--- src/rtl/pcileech_tlp_pkg.sv ---
// Shared TLP constants, MSI source state encoding and beat container.
package pcileech_tlp_pkg;

  localparam logic [7:0] TLP_FMTTYPE_MWR32 = 8'h40;
  localparam logic [7:0] TLP_FMTTYPE_MWR64 = 8'h60;
  localparam logic [3:0] TLP_BE_FIRST_ALL  = 4'hF;
  localparam logic [9:0] TLP_LEN_1DW       = 10'd1;

  typedef enum logic [1:0] {IDLE, ARMED, BEAT1, HOLD} msi_state_t;

  typedef struct packed {
    logic [127:0] data;
    logic [3:0]   keepdw;
  } tlp_beat_t;

  // Header DW0 for a single-DW memory write: {fmt/type, reserved, length}.
  function automatic logic [31:0] mwr_dw0(input logic [7:0] fmttype);
    return {fmttype, 14'h0, TLP_LEN_1DW};
  endfunction

endpackage

--- src/rtl/pcileech_tlp_if.sv ---
// 128-bit TLP AXI-stream bundle; has_data lets the TX mux arbitrate ahead of tvalid.
interface IfAXIS128;
  logic [127:0] tdata;
  logic [3:0]   tkeepdw;
  logic         tlast;
  logic [8:0]   tuser;
  logic         tvalid;
  logic         has_data;
  logic         tready;

  modport source(output tdata, tkeepdw, tlast, tuser, tvalid, has_data, input tready);
  modport sink(input tdata, tkeepdw, tlast, tuser, tvalid, has_data, output tready);
endinterface

--- src/rtl/pcileech_tlp_mwr_hdr_build.sv ---
// Combinational builder for the beats of a 1-DW MSI memory write (3DW or 4DW header).
module pcileech_tlp_mwr_hdr_build
  import pcileech_tlp_pkg::*;
(
  input  logic        kind64,
  input  logic [15:0] pcie_id,
  input  logic [7:0]  tag,
  input  logic [63:2] addr,
  input  logic [31:0] data,
  output tlp_beat_t   beat0,
  output tlp_beat_t   beat1
);

  logic [31:0] dw1;
  logic [31:0] addr_lo;

  assign dw1     = {pcie_id, tag, 4'h0, TLP_BE_FIRST_ALL};
  assign addr_lo = {addr[31:2], 2'b00};

  always_comb begin
    beat0.keepdw = 4'hF;
    beat1.keepdw = 4'h1;
    beat1.data   = {96'h0, data};
    // 4DW header pushes the payload DW into a second beat.
    if (kind64)
      beat0.data = {addr_lo, addr[63:32], dw1, mwr_dw0(TLP_FMTTYPE_MWR64)};
    else
      beat0.data = {data, addr_lo, dw1, mwr_dw0(TLP_FMTTYPE_MWR32)};
  end

endmodule

--- src/rtl/pcileech_tlps128_msi_source.sv ---
// MSI MWr TLP source: counts interrupt requests and emits one TLP per request,
// honouring the TX mux's one-cycle tready-to-beat latency and a post-TLP holdoff.
module pcileech_tlps128_msi_source
  import pcileech_tlp_pkg::*;
#(
  parameter int MAX_PENDING    = 15,
  parameter int HOLDOFF_CYCLES = 16
) (
  input  logic           clk_pcie,
  input  logic           rst,
  input  logic           irq_req,
  input  logic           int_enable,
  input  logic [63:0]    i_addr,
  input  logic [31:0]    i_data,
  input  logic [15:0]    pcie_id,
  IfAXIS128.source       tlps_out,
  output logic [3:0]     pending,
  output logic [15:0]    drop_cnt
);

  localparam int HW = (HOLDOFF_CYCLES > 0) ? $clog2(HOLDOFF_CYCLES + 1) : 1;
  localparam logic [3:0] PEND_MAX = 4'(MAX_PENDING);
  localparam msi_state_t POST_TLP = (HOLDOFF_CYCLES == 0) ? IDLE : HOLD;

  msi_state_t    state, state_nxt;
  logic [63:2]   addr_q;
  logic [31:0]   data_q;
  logic          kind64_q;
  logic [7:0]    tag;
  logic [HW-1:0] hold_cnt;
  logic          accept, load0, load1, load_last, inc, clr_pend;
  tlp_beat_t     beat0, beat1;
  logic          unused_addr_bits;

  assign unused_addr_bits = ^i_addr[1:0];

  pcileech_tlp_mwr_hdr_build u_hdr (
    .kind64  (kind64_q),
    .pcie_id (pcie_id),
    .tag     (tag),
    .addr    (addr_q),
    .data    (data_q),
    .beat0   (beat0),
    .beat1   (beat1)
  );

  always_comb begin
    state_nxt = state;
    accept    = 1'b0;
    load0     = 1'b0;
    load1     = 1'b0;
    case (state)
      IDLE: if (int_enable && pending != 4'd0) begin
        accept    = 1'b1;
        state_nxt = ARMED;
      end
      ARMED: if (tlps_out.tready) begin
        load0     = 1'b1;
        state_nxt = kind64_q ? BEAT1 : POST_TLP;
      end
      BEAT1: if (tlps_out.tready) begin
        load1     = 1'b1;
        state_nxt = POST_TLP;
      end
      HOLD: if (hold_cnt == '0) state_nxt = IDLE;
      default: state_nxt = IDLE;
    endcase
  end

  assign load_last = (load0 && !kind64_q) || load1;
  assign inc       = irq_req && int_enable;
  assign clr_pend  = !int_enable && (state == IDLE || state == HOLD);

  // has_data drops as soon as the tlast beat is loaded so the mux releases us.
  assign tlps_out.has_data = (state == ARMED) || (state == BEAT1);

  always_ff @(posedge clk_pcie) begin
    if (rst) begin
      state    <= IDLE;
      hold_cnt <= '0;
      tag      <= 8'h00;
      addr_q   <= '0;
      data_q   <= '0;
      kind64_q <= 1'b0;
    end else begin
      state <= state_nxt;
      if (state_nxt == HOLD && state != HOLD)
        hold_cnt <= HW'(HOLDOFF_CYCLES);
      else if (state == HOLD && hold_cnt != '0)
        hold_cnt <= hold_cnt - 1'b1;
      if (load_last) tag <= tag + 8'd1;
      if (accept) begin
        addr_q   <= i_addr[63:2];
        data_q   <= i_data;
        kind64_q <= |i_addr[63:32];
      end
    end
  end

  // A request that coincides with a completed TLP nets to no change.
  always_ff @(posedge clk_pcie) begin
    if (rst) begin
      pending  <= 4'd0;
      drop_cnt <= 16'h0;
    end else if (clr_pend) begin
      pending <= 4'd0;
    end else begin
      case ({inc, load_last})
        2'b10: begin
          if (pending >= PEND_MAX) begin
            if (drop_cnt != 16'hFFFF) drop_cnt <= drop_cnt + 16'd1;
          end else begin
            pending <= pending + 4'd1;
          end
        end
        2'b01:   pending <= pending - 4'd1;
        default: ;
      endcase
    end
  end

  always_ff @(posedge clk_pcie) begin
    if (rst) begin
      tlps_out.tvalid  <= 1'b0;
      tlps_out.tlast   <= 1'b0;
      tlps_out.tkeepdw <= 4'h0;
      tlps_out.tdata   <= '0;
      tlps_out.tuser   <= 9'h000;
    end else begin
      tlps_out.tvalid <= load0 || load1;
      if (load0) begin
        tlps_out.tdata   <= beat0.data;
        tlps_out.tkeepdw <= beat0.keepdw;
        tlps_out.tlast   <= !kind64_q;
        tlps_out.tuser   <= 9'h001;
      end else if (load1) begin
        tlps_out.tdata   <= beat1.data;
        tlps_out.tkeepdw <= beat1.keepdw;
        tlps_out.tlast   <= 1'b1;
        tlps_out.tuser   <= 9'h000;
      end
    end
  end

endmodule
--- src/flat_wrapper.sv ---
// flat-port wrapper written by rule: the top's interface ports become plain ports
module pcileech_tlps128_msi_source_flat import pcileech_tlp_pkg::*;
#(
  parameter int MAX_PENDING    = 15,
  parameter int HOLDOFF_CYCLES = 16
)
  (clk_pcie, rst, irq_req, int_enable, i_addr, i_data, pcie_id, pending, drop_cnt, tlps_out_tdata, tlps_out_tkeepdw, tlps_out_tlast, tlps_out_tuser, tlps_out_tvalid, tlps_out_has_data, tlps_out_tready);
  IfAXIS128 tlps_out_i ();
  input  logic clk_pcie;
  input  logic rst;
  input  logic irq_req;
  input  logic int_enable;
  input  logic [63:0] i_addr;
  input  logic [31:0] i_data;
  input  logic [15:0] pcie_id;
  output logic [3:0] pending;
  output logic [15:0] drop_cnt;
  output wire logic [$bits(tlps_out_i.tdata)-1:0] tlps_out_tdata;
  output wire logic [$bits(tlps_out_i.tkeepdw)-1:0] tlps_out_tkeepdw;
  output wire logic [$bits(tlps_out_i.tlast)-1:0] tlps_out_tlast;
  output wire logic [$bits(tlps_out_i.tuser)-1:0] tlps_out_tuser;
  output wire logic [$bits(tlps_out_i.tvalid)-1:0] tlps_out_tvalid;
  output wire logic [$bits(tlps_out_i.has_data)-1:0] tlps_out_has_data;
  input wire logic [$bits(tlps_out_i.tready)-1:0] tlps_out_tready;
  assign tlps_out_tdata = tlps_out_i.tdata;
  assign tlps_out_tkeepdw = tlps_out_i.tkeepdw;
  assign tlps_out_tlast = tlps_out_i.tlast;
  assign tlps_out_tuser = tlps_out_i.tuser;
  assign tlps_out_tvalid = tlps_out_i.tvalid;
  assign tlps_out_has_data = tlps_out_i.has_data;
  assign tlps_out_i.tready = tlps_out_tready;
  pcileech_tlps128_msi_source #(.MAX_PENDING(MAX_PENDING), .HOLDOFF_CYCLES(HOLDOFF_CYCLES)) u_core (.clk_pcie(clk_pcie), .rst(rst), .irq_req(irq_req), .int_enable(int_enable), .i_addr(i_addr), .i_data(i_data), .pcie_id(pcie_id), .tlps_out(tlps_out_i), .pending(pending), .drop_cnt(drop_cnt));
endmodule
--- config.mk ---
export PLATFORM = ihp-sg13g2
export DESIGN_NAME = pcileech_tlps128_msi_source_flat
export DESIGN_NICKNAME = d
export VERILOG_FILES = /design/src/rtl/pcileech_tlp_pkg.sv /design/src/rtl/pcileech_tlp_if.sv /design/src/rtl/pcileech_tlp_mwr_hdr_build.sv /design/src/rtl/pcileech_tlps128_msi_source.sv /design/src/flat_wrapper.sv
export SDC_FILE = /design/constraint.sdc
export NUM_CORES = 1
export LEC_CHECK = 0
export BUFFER_PORTS_ARGS = -buffer_cell sg13g2_buf_2
export CORE_MARGIN = 22
export CORE_UTILIZATION = 40
export DETAILED_ROUTE_END_ITERATION = 16
export SLEW_MARGIN = 20
export SYNTH_ARGS = -nofsm -noshare
export SYNTH_HDL_FRONTEND = slang
export SYNTH_SLANG_ARGS = --single-unit
--- constraint.sdc ---
create_clock -name clk_pcie -period 2.2 [get_ports clk_pcie]
set_input_delay 0.44 -clock clk_pcie [delete_from_list [all_inputs] [get_ports clk_pcie]]
set_output_delay 0.44 -clock clk_pcie [all_outputs]
set_load 0.02 [all_outputs]
==> impl_metrics.ini, run 1 <==
[status]
status = completed

[routing]
drt-metal2-wl_um = 26100
wl_metal3_um = 22600
metal4_length_um = 871
wl_um = 49600
drc = 0
vias_per_cell = 5.40
dr.pass1.iters = 4
ant_nets = 0
vias = 9464
wl_per_cell_um = 28.3
drt_iter0_markers = 396

[final_layout]
register_area_sq_um = 12400
final_cell_mix = buf_2 (278), dfrbpq_1 (254), tiehi (254), nand2_1 (210), nor2_1 (150)
nets = 1872
drive_above_1_share_pct = 18.8
num_antenna_cells = 0
layout_commonest_cell = buf_2
nFillCells = 2944
area_growth_pct = 29.2
multi_input_area_sq_um = 7390

[timing]
period_share_pct = 71.9
setup_violations = 0
tightestPinTransition_ns = 0.394
slew_viol_final = 0
rsz0062_at_grt = no
skew_ns = 0.00802
drv_fanout = 0
relSlewSlack_pct = 84.3
fin_ws_ns = 0.619
max_freq_mhz = 632
period_minus_slack_ns = 1.58
hold_violations = 0
finalSetupTns_ns = 0

[placed_design]
dp_hpwl_um = 40000
pre_cts_slack_ns = 0.491
portBuffers = 266
gp_congestion = 0.566

[critical_path]
crit_start = u_core.state[1]
path_class = flip-flop to flip-flop
start_kind = flip-flop
cp-end-kind = flip-flop
crit_end = u_core.tlps_out.tdata[14]
crit_top_cell = buf_8
cp.depth = 8
r2r_setup_slack_ns = 0.62
crit_buf_inv = 3
r2r-end = u_core.tlps_out.tdata[14]
crit_family = simple AND/OR/NAND/NOR gates
cp.arrival_ns = 1.75
critPathMaxFanout = 8
cp_slowest_cell = nand2_1
reg2reg_depth = 8
r2r-start = u_core.state[1]
path_cells = nor2b_2 > or2_2 > nand2_1 > buf_8 > buf_8 > buf_1 > a22oi_1 > nor2_1
worst_ep_required_time_ns = 2.36
cpPeakStageDelay_ns = 0.28

[clock_tree]
cts_setup_buffers = 0
path_clk_slew_ns = 0.02
numCtsBuffers = 41
h-tree-depth = 3
cts_tree = done
cts_resized = 0
root_buffer = buf_8
cts_buffer_depth = 3
ctsHoldBuffers = 0
clk_latency_ns = 0.29
clock-sinks = 254

[global_route]
grt_pass1_wl_um = 73300
grt_pass1_vias = 10042
antenna_found_initial = 0
grt_use_total_pct = 8.60
grt-ovfl-total = 0
grt_max_degree = 9

[die]
die_area_sq_um = 74400
die_w_um = 273
taps = 0
initial_utilization_pct = 40.4
io_pins = 281
die_h_um = 273
num_rows = 60
core_sq_um = 51800

[synthesis]
synth_area_sq_um = 20900
synthFlopType = dfrbpq_1
synth-seq-cells = 254
synthCells = 1162
ys.warnings.count = 1
ys_types = 35
syn_avg_cell_area_sq_um = 18.0
ys_seq_area_share_pct = 59.5

[power]
peakVddDrop_v = 0.0166
p_leak_nw = 1680
powerDensity_nw_per_um2 = 409

[worst_hold_path]
hold_path.class = flip-flop to flip-flop
min_from = u_core.tlps_out.tdata[0]

[run]
maxCapViolations = 0
## final cells by class
cell class | instances | area share [%]
Clock buffer | 41 | 6.16
Clock inverter | 1 | 0.0269
Inverter | 13 | 0.262
Multi-Input combinational cell | 773 | 27.4
Sequential cell | 254 | 46.0
Tie cell | 266 | 7.14
Timing Repair Buffer | 406 | 13.0
## kinds of logic after synthesis
group / share of synthesized area [%]
buffers and inverters: 5.12
xor gates and xnor gates: 0.763
AOI/OAI and AO/OA: 12.3
DFF: 59.5
muxes: 5.55
and+or+nand+nor: 16.7
other: 0.0694
## power by group
part	switching [W]	internal [W]
Sequential	0.0000693	0.00645
Clock	0.00134	0.00241
Combinational	0.000476	0.000294
Total	0.00189	0.00916
## registers in the layout, indices dropped and copies added (netlist names)
signal,cells
u_core.hold_cnt,5
u_core.addr_q,62
u_core.drop_cnt,16
u_core.pending,4
u_core.tlps_out.tvalid,1
u_core.tlps_out.tdata,120
u_core.kind64_q,1
u_core.state,2
u_core.data_q,32
u_core.tag,8
u_core.tlps_out.tkeepdw,2
u_core.tlps_out.tlast,1
## synth_stat cells (all sizes together), types with 4 or more instances
cell    count  area, sq um
a21oi     118         1070
a221oi      6         87.1
a22oi     118         1280
and2        4         36.3
and3        5         63.5
buf       120         1000
dfrbpq    254        12400
inv        13         70.8
mux2       64         1160
nand2     210         1520
nand3      14          127
nand4      13          142
nor2      150         1090
nor2b      11          107
nor3        9         88.9
nor4        9          109
o21ai      12          109
or3         7         88.9
xor2        8          116
## metrics by stage
stage / std cells / hold WS, ns / cell area [sq um] / utilization [%] / power (W)
5_1_grt: 1754 / 0.291 / 27000 / 52.1 / 0.0114
2_1_floorplan: 1426 / 0.278 / 22800 / - / 0.00705
3_5_place_dp: 1712 / 0.282 / 25400 / 48.9 / 0.00734
4_1_cts: 1754 / 0.289 / 27000 / 52.1 / 0.0111
3_3_place_gp: 1712 / 0.279 / 25400 / 48.9 / 0.00733
6_report: 1754 / 0.285 / 27000 / 52.1 / 0.0110
## per-layer routing
metal,track usage (%),part of all wire (%),up-vias
Metal4,0,1.8,0
Metal2,21.0,53,4259
Metal1,-,-,5104
Metal3,14.1,46,101
Metal5,0,0,-
## how the worst min path moves through the flow
stage | endpoint | slack (ns) | depth (start not counted)
finish | u_core.tlps_out.tdata[0] | 0.28 | 2
CTS | u_core.data_q[16] | 0.29 | 3
global route | u_core.data_q[30] | 0.29 | 3
floorplan | u_core.data_q[30] | 0.28 | 2
detailed placement | u_core.tlps_out.tdata[0] | 0.28 | 2
global placement | u_core.tlps_out.tdata[0] | 0.28 | 2
## worst min-delay path: stages (launching register included)
cell and delay, ns:
dfrbpq_1 0.17, inv_1 0.03, a21oi_1 0.05
(Power assumes the default switching activity.)
==> inputs of run 2 (changes only) <==
- ABC_AREA: default -> 1
- PLACE_DENSITY: default -> 0.66
- clock period: 2.2 -> 1.35 ns (I/O delays scaled with it)
==> run 2 against run 1 <==
  * The flow now finishes with violations (setup timing)
  * Total power increased by 71%
  * Sequential share of layout area decreased by 1.1 points
  * Routed wire length decreased by 0.53%
  * Final cell count increased by 7.0%
  * First-iteration DRC count increased by 13%
  * Fmax increased by 13%
==> impl_metrics.ini, run 2 <==
[status]
status = finished, violations left
violations = setup timing

[timing]
relSlewSlack_pct = 89.3
rsz0062_at_grt = yes
period_share_pct = 104
max_freq_mhz = 713
whs_ns = 0.162
slew_viol_final = 0
setup_violations = 11
skew_ns = 0.00675
hold_violations = 0
drv_fanout = 0
period_minus_slack_ns = 1.40
finalSetupTns_ns = -0.295
fin_ws_ns = -0.0524
tightestPinTransition_ns = 0.269

[final_layout]
area_growth_pct = 36.4
nets = 1994
num_antenna_cells = 0
multi_input_area_sq_um = 6360
largest_reg_flops = 120
layout_commonest_cell = buf_2
final_cell_mix = buf_2 (297), tiehi (254), dfrbpq_1 (249), a21oi_1 (179), buf_1 (158)
post-route-util_pct = 55.2
drive_above_1_share_pct = 22.3
largest_register = u_core.tlps_out.tdata
nFillCells = 2819
register_area_sq_um = 12500
largestRegisters = u_core.tlps_out.tdata (120), u_core.addr_q (62), u_core.data_q (32)

[critical_path]
worst_ep_required_time_ns = 1.52
critPathMaxFanout = 4
path_class = flip-flop to flip-flop
crit_top_cell = nor3_2
path_cells = buf_2 > nand2_2 > nor3_2 > nand4_1 > nor3_2 > nand3_1 > nor3_2 > nor3_1 > nor2b_1 > nor2_1
cpPeakStageDelay_ns = 0.18
start_kind = flip-flop
cp.arrival_ns = 1.57
cp-end-kind = flip-flop
r2r_setup_slack_ns = -0.05
cp_slowest_cell = dfrbpq_2

[die]
taps = 0
die_area_sq_um = 72500
die_h_um = 269
initial_utilization_pct = 40.4
io_pins = 281
die_w_um = 269
num_rows = 59
core_sq_um = 50200

[synthesis]
synth.most_common_cell = dfrbpq_1
synth_top_area_share_pct = 61.3
synthTopCellsByCount = dfrbpq_1 (254), a21oi_1 (181), inv_1 (134), a22oi_1 (118), nand2_1 (105)
ys_top_cells_by_area = dfrbpq_1 (61%), a21oi_1 (8.1%), a22oi_1 (6.3%)
ys_seq_area_share_pct = 61.3
ys.warnings.count = 1
synthCells = 1185
synthFlopType = dfrbpq_1
synth-seq-cells = 254
ys_types = 34
synth_top_area_cell = dfrbpq_1
syn_avg_cell_area_sq_um = 17.1
synth_area_sq_um = 20300

[global_route]
gr-usage-metal3_pct = 13.7
grt_pass1_wl_um = 73400
antenna_found_initial = 0
grt_pass1_vias = 10302
use_metal2_pct = 22.3
grt-ovfl-total = 0
busiest_layer = Metal2
metal4_usage_pct = 0
grt_use_total_pct = 8.77
grt_max_degree = 9

[routing]
dr.pass1.iters = 4
ant_nets = 0
vias = 9946
drc = 0
vias_per_cell = 5.30
drt_iter0_markers = 447
wl_um = 49300
wl_per_cell_um = 26.3

[placed_design]
dp_hpwl_um = 39700
gp_congestion = 0.600
portBuffers = 266

[clock_tree]
numCtsBuffers = 41
cts_tree = done
clk_latency_ns = 0.29
h-tree-depth = 3
clock-sinks = 254
path_clk_slew_ns = 0.03
root_buffer = buf_8
cts_buffer_depth = 3

[power]
powerDensity_nw_per_um2 = 681
peakVddDrop_v = 0.00960
p_leak_nw = 1550
total_power_w = 0.0189

[run]
maxCapViolations = 0

[worst_hold_path]
hold_path.class = input pin to flip-flop
==> run 2: cell count changes after synthesis, sizes merged, moves of 7 or more <==
cell   previous run  this run
or3               7         0
mux2             64         0
nor2            150        87
inv              13       138
a21oi           118       182
nand4            13         6
nor3              9        20
o21ai            12       103
nand2           210       111
buf             120       104
==> run 2: repair_timing <==
action / in CTS / in global routing
resized for setup: 1 / 35
hold buffers: 0 / 0
endpoints found under the setup margin: 10 / 158
hold endpoints to repair: 0 / 0
pin swaps: 3 / 11
setup buffers: 24 / 14
==> run 2: per-layer routing <==
metal	vias up	wire length [um]
Metal1	5354	-
Metal2	4437	27200
Metal3	155	21100
Metal4	0	1030
Metal5	-	0
==> run 2: cells by family (layout without fill, tap and decap cells) <==
logic type                Yosys count  after routing  synth area share, %
and+or+nand+nor                   272            272                 11.0
xor gates and xnor gates           10             10                0.715
buffers and inverters             242            669                 7.72
other                               2            266               0.0715
DFF                               254            254                 61.3
AOI/OAI and AO/OA                 405            405                 19.2
==> run 2: worst max-delay path: cells and delay by family (launching register included) <==
family	cells	cell delay (ns)
AND/OR/NAND/NOR	9	1.00
flip-flops	1	0.18
buffers and inverters	1	0.09
==> run 2: area by class of cell <==
cell class | instances | share of cell area (%)
sequential | 254 | 45.0
multi-input combinational | 687 | 23.0
timing repair buffer | 489 | 16.3
tie | 266 | 6.97
clock buffer | 41 | 6.01
inverter | 138 | 2.76
clock inverter | 1 | 0.0262
==> run 2: per-stage QoR <==
step | instance area, sq um | worst slack (ns) | instances
3_5_place_dp | 25600 | -0.0378 | 1797
5_1_grt | 27700 | -0.165 | 1876
2_1_floorplan | 22200 | 0.00317 | 1449
3_3_place_gp | 25600 | 0.0213 | 1797
4_1_cts | 27400 | -0.0330 | 1863
6_report | 27700 | -0.0524 | 1876
==> run 2: path summary, 6_finish.rpt <==
path,startpoint,endpoint,cells past startpoint
min,rst,u_core.kind64_q,2
min reg2reg,u_core.addr_q[49],u_core.addr_q[49],2
max,u_core.drop_cnt[0],u_core.drop_cnt[12],10
max reg2reg,u_core.drop_cnt[0],u_core.drop_cnt[12],10
==> run 2: power breakdown <==
part | internal, W | switching, W
clock | 0.00393 | 0.00218
sequential | 0.0109 | 0.000235
combinational | 0.000620 | 0.000983
total | 0.0155 | 0.00339
==> inputs of run 3 (changes only) <==
- CORE_ASPECT_RATIO: default -> 1.25
==> run 3 against run 2 <==
  * The flow still finishes with violations (setup timing)
  * Clock skew fell by 0.0020 ns
  * Register-to-register slack got worse by 0.02 ns
  * Sequential power barely moved
  * Sequential cell count did not move
  * Die area rose by 0.17%
  * Clock-buffer cell count did not move
  * Highest routed layer is now Metal5
==> impl_metrics.ini, run 3 (synthesis gave the netlist of run 2 again) <==
[die]
initial_utilization_pct = 40.5
taps = 0
die_area_sq_um = 72700
num_rows = 66
die_w_um = 246
io_pins = 281
core_sq_um = 50200
die_h_um = 296

[global_route]
grt-ovfl-total = 0
grt_max_degree = 9
grt_pass1_wl_um = 73800
grt_pass1_vias = 10110
grt_use_total_pct = 8.78
antenna_found_initial = 0

[final_layout]
area_growth_pct = 37.6
register_area_sq_um = 12400
nFillCells = 2822
final_cell_mix = buf_2 (295), tiehi (254), dfrbpq_1 (251), a21oi_1 (170), buf_1 (138)
layout_commonest_cell = buf_2
drive_above_1_share_pct = 23.8
nets = 1985
post-route-util_pct = 55.7
largest_reg_flops = 120
largestRegisters = u_core.tlps_out.tdata (120), u_core.addr_q (62), u_core.data_q (32)
multi_input_area_sq_um = 6430
largest_register = u_core.tlps_out.tdata
num_antenna_cells = 0

[critical_path]
path_class = flip-flop to flip-flop
cpPeakStageDelay_ns = 0.19
critPathMaxFanout = 3
crit_start = u_core.drop_cnt[0]
crit_family = simple AND/OR/NAND/NOR gates
reg2reg_depth = 12
start_kind = flip-flop
cp_slowest_cell = dfrbpq_2
worst_ep_required_time_ns = 1.51
r2r-start = u_core.drop_cnt[0]
crit_top_cell = buf_2
cp.arrival_ns = 1.58
crit_buf_inv = 4
r2r-end = u_core.drop_cnt[10]
cp-end-kind = flip-flop
cp.depth = 12
r2r_setup_slack_ns = -0.07
path_cells = buf_2 > nand2_2 > nor3_2 > nand4_1 > buf_2 > nor3_2 > buf_1 > buf_2 > nand2_1 > xnor2_1 > nand3_1 > a21oi_2

[routing]
dr.pass1.iters = 5
drc = 0
drt_iter0_markers = 541
vias = 9886
wl_um = 49700
wl_per_cell_um = 26.6
ant_nets = 0
vias_per_cell = 5.30

[worst_hold_path]
hold_path.class = input pin to flip-flop
min_from = pcie_id[5]
min_path_cells = 3
hold_path_end = u_core.tlps_out.tdata[53]

[timing]
skew_ns = 0.00479
relSlewSlack_pct = 90.1
hold_violations = 0
fin_ws_ns = -0.0733
slew_viol_final = 0
setup_violations = 6
rsz0062_at_grt = yes
period_share_pct = 105
drv_fanout = 0
tightestPinTransition_ns = 0.249
max_freq_mhz = 703
whs_ns = 0.181
period_minus_slack_ns = 1.42

[clock_tree]
h-tree-depth = 3
clock-sinks = 254
path_clk_slew_ns = 0.03
ctsHoldBuffers = 0
clk_latency_ns = 0.29
root_buffer = buf_8
numCtsBuffers = 41
cts_tree = done
cts_buffer_depth = 3

[power]
total_power_w = 0.0189
p_leak_nw = 1540
powerDensity_nw_per_um2 = 676
peakVddDrop_v = 0.0135

[run]
maxCapViolations = 0

[status]
status = finished, violations left
violations = setup timing

[placed_design]
portBuffers = 266
gp_congestion = 0.580
dp_hpwl_um = 40100
[run 3: changes by cell type in the layout (fill, tap and decap cells not counted), sizes merged]
| cell | before | now |
|---|---|---|
| buf | 530 | 521 |
[run 3: layout make-up]
class,count,share of cell area (%)
flip-flops and latches,254,44.5
multi-input cells,687,23.0
repair buffers,480,16.8
tie cells,266,6.91
clock buffers,41,5.95
inverters,138,2.75
clock inverters,1,0.0260
[run 3: tightest hold or removal path: stages]
cell	delay [ns]
buf_2	0.06
a22oi_1	0.07
nor2_1	0.03
[run 3: how the worst max path moves through the flow]
| stage | to | slack (ns) |
|---|---|---|
| after floorplan | u_core.drop_cnt[5] | 0.003 |
| after global placement | u_core.drop_cnt[2] | -0.03 |
| after detailed placement | u_core.drop_cnt[2] | -0.09 |
| after CTS | u_core.drop_cnt[9] | -0.03 |
| after global routing | u_core.drop_cnt[12] | -0.16 |
| final | u_core.drop_cnt[10] | -0.07 |
[run 3: metrics by stage]
stage                     cell area (sq um)  setup WS, ns  TNS [ns]  cells
after floorplan                       22200       0.00317         0   1449
after global routing                  27900        -0.165     -2.08   1867
after detailed placement              25800       -0.0923    -0.757   1796
after global placement                25800       -0.0324   -0.0825   1794
final                                 27900       -0.0733    -0.246   1867
after CTS                             27800       -0.0291    -0.192   1863
[run 3: per-layer routing]
metal / global-route usage [%] / share of wire (%) / wire (um) / vias to the layer above
Metal4: 0 / 3.4 / 1710 / 2
Metal3: 13.3 / 42 / 20900 / 202
Metal2: 22.8 / 54 / 27000 / 4359
Metal1: - / - / - / 5323
Metal5: 0 / 0.032 / 16 / -
[run 3: repair_timing]
| action | 4_1_cts | 5_1_grt |
|---|---|---|
| endpoints found under the setup margin | 11 | 40 |
| pin swaps | 8 | 11 |
| setup buffers | 26 | 6 |
| gates resized for setup | 19 | 28 |
[run 3: report_power, final]
group	switching, W	internal, W
registers	0.000234	0.0109
logic	0.000988	0.000684
clock network	0.00213	0.00393
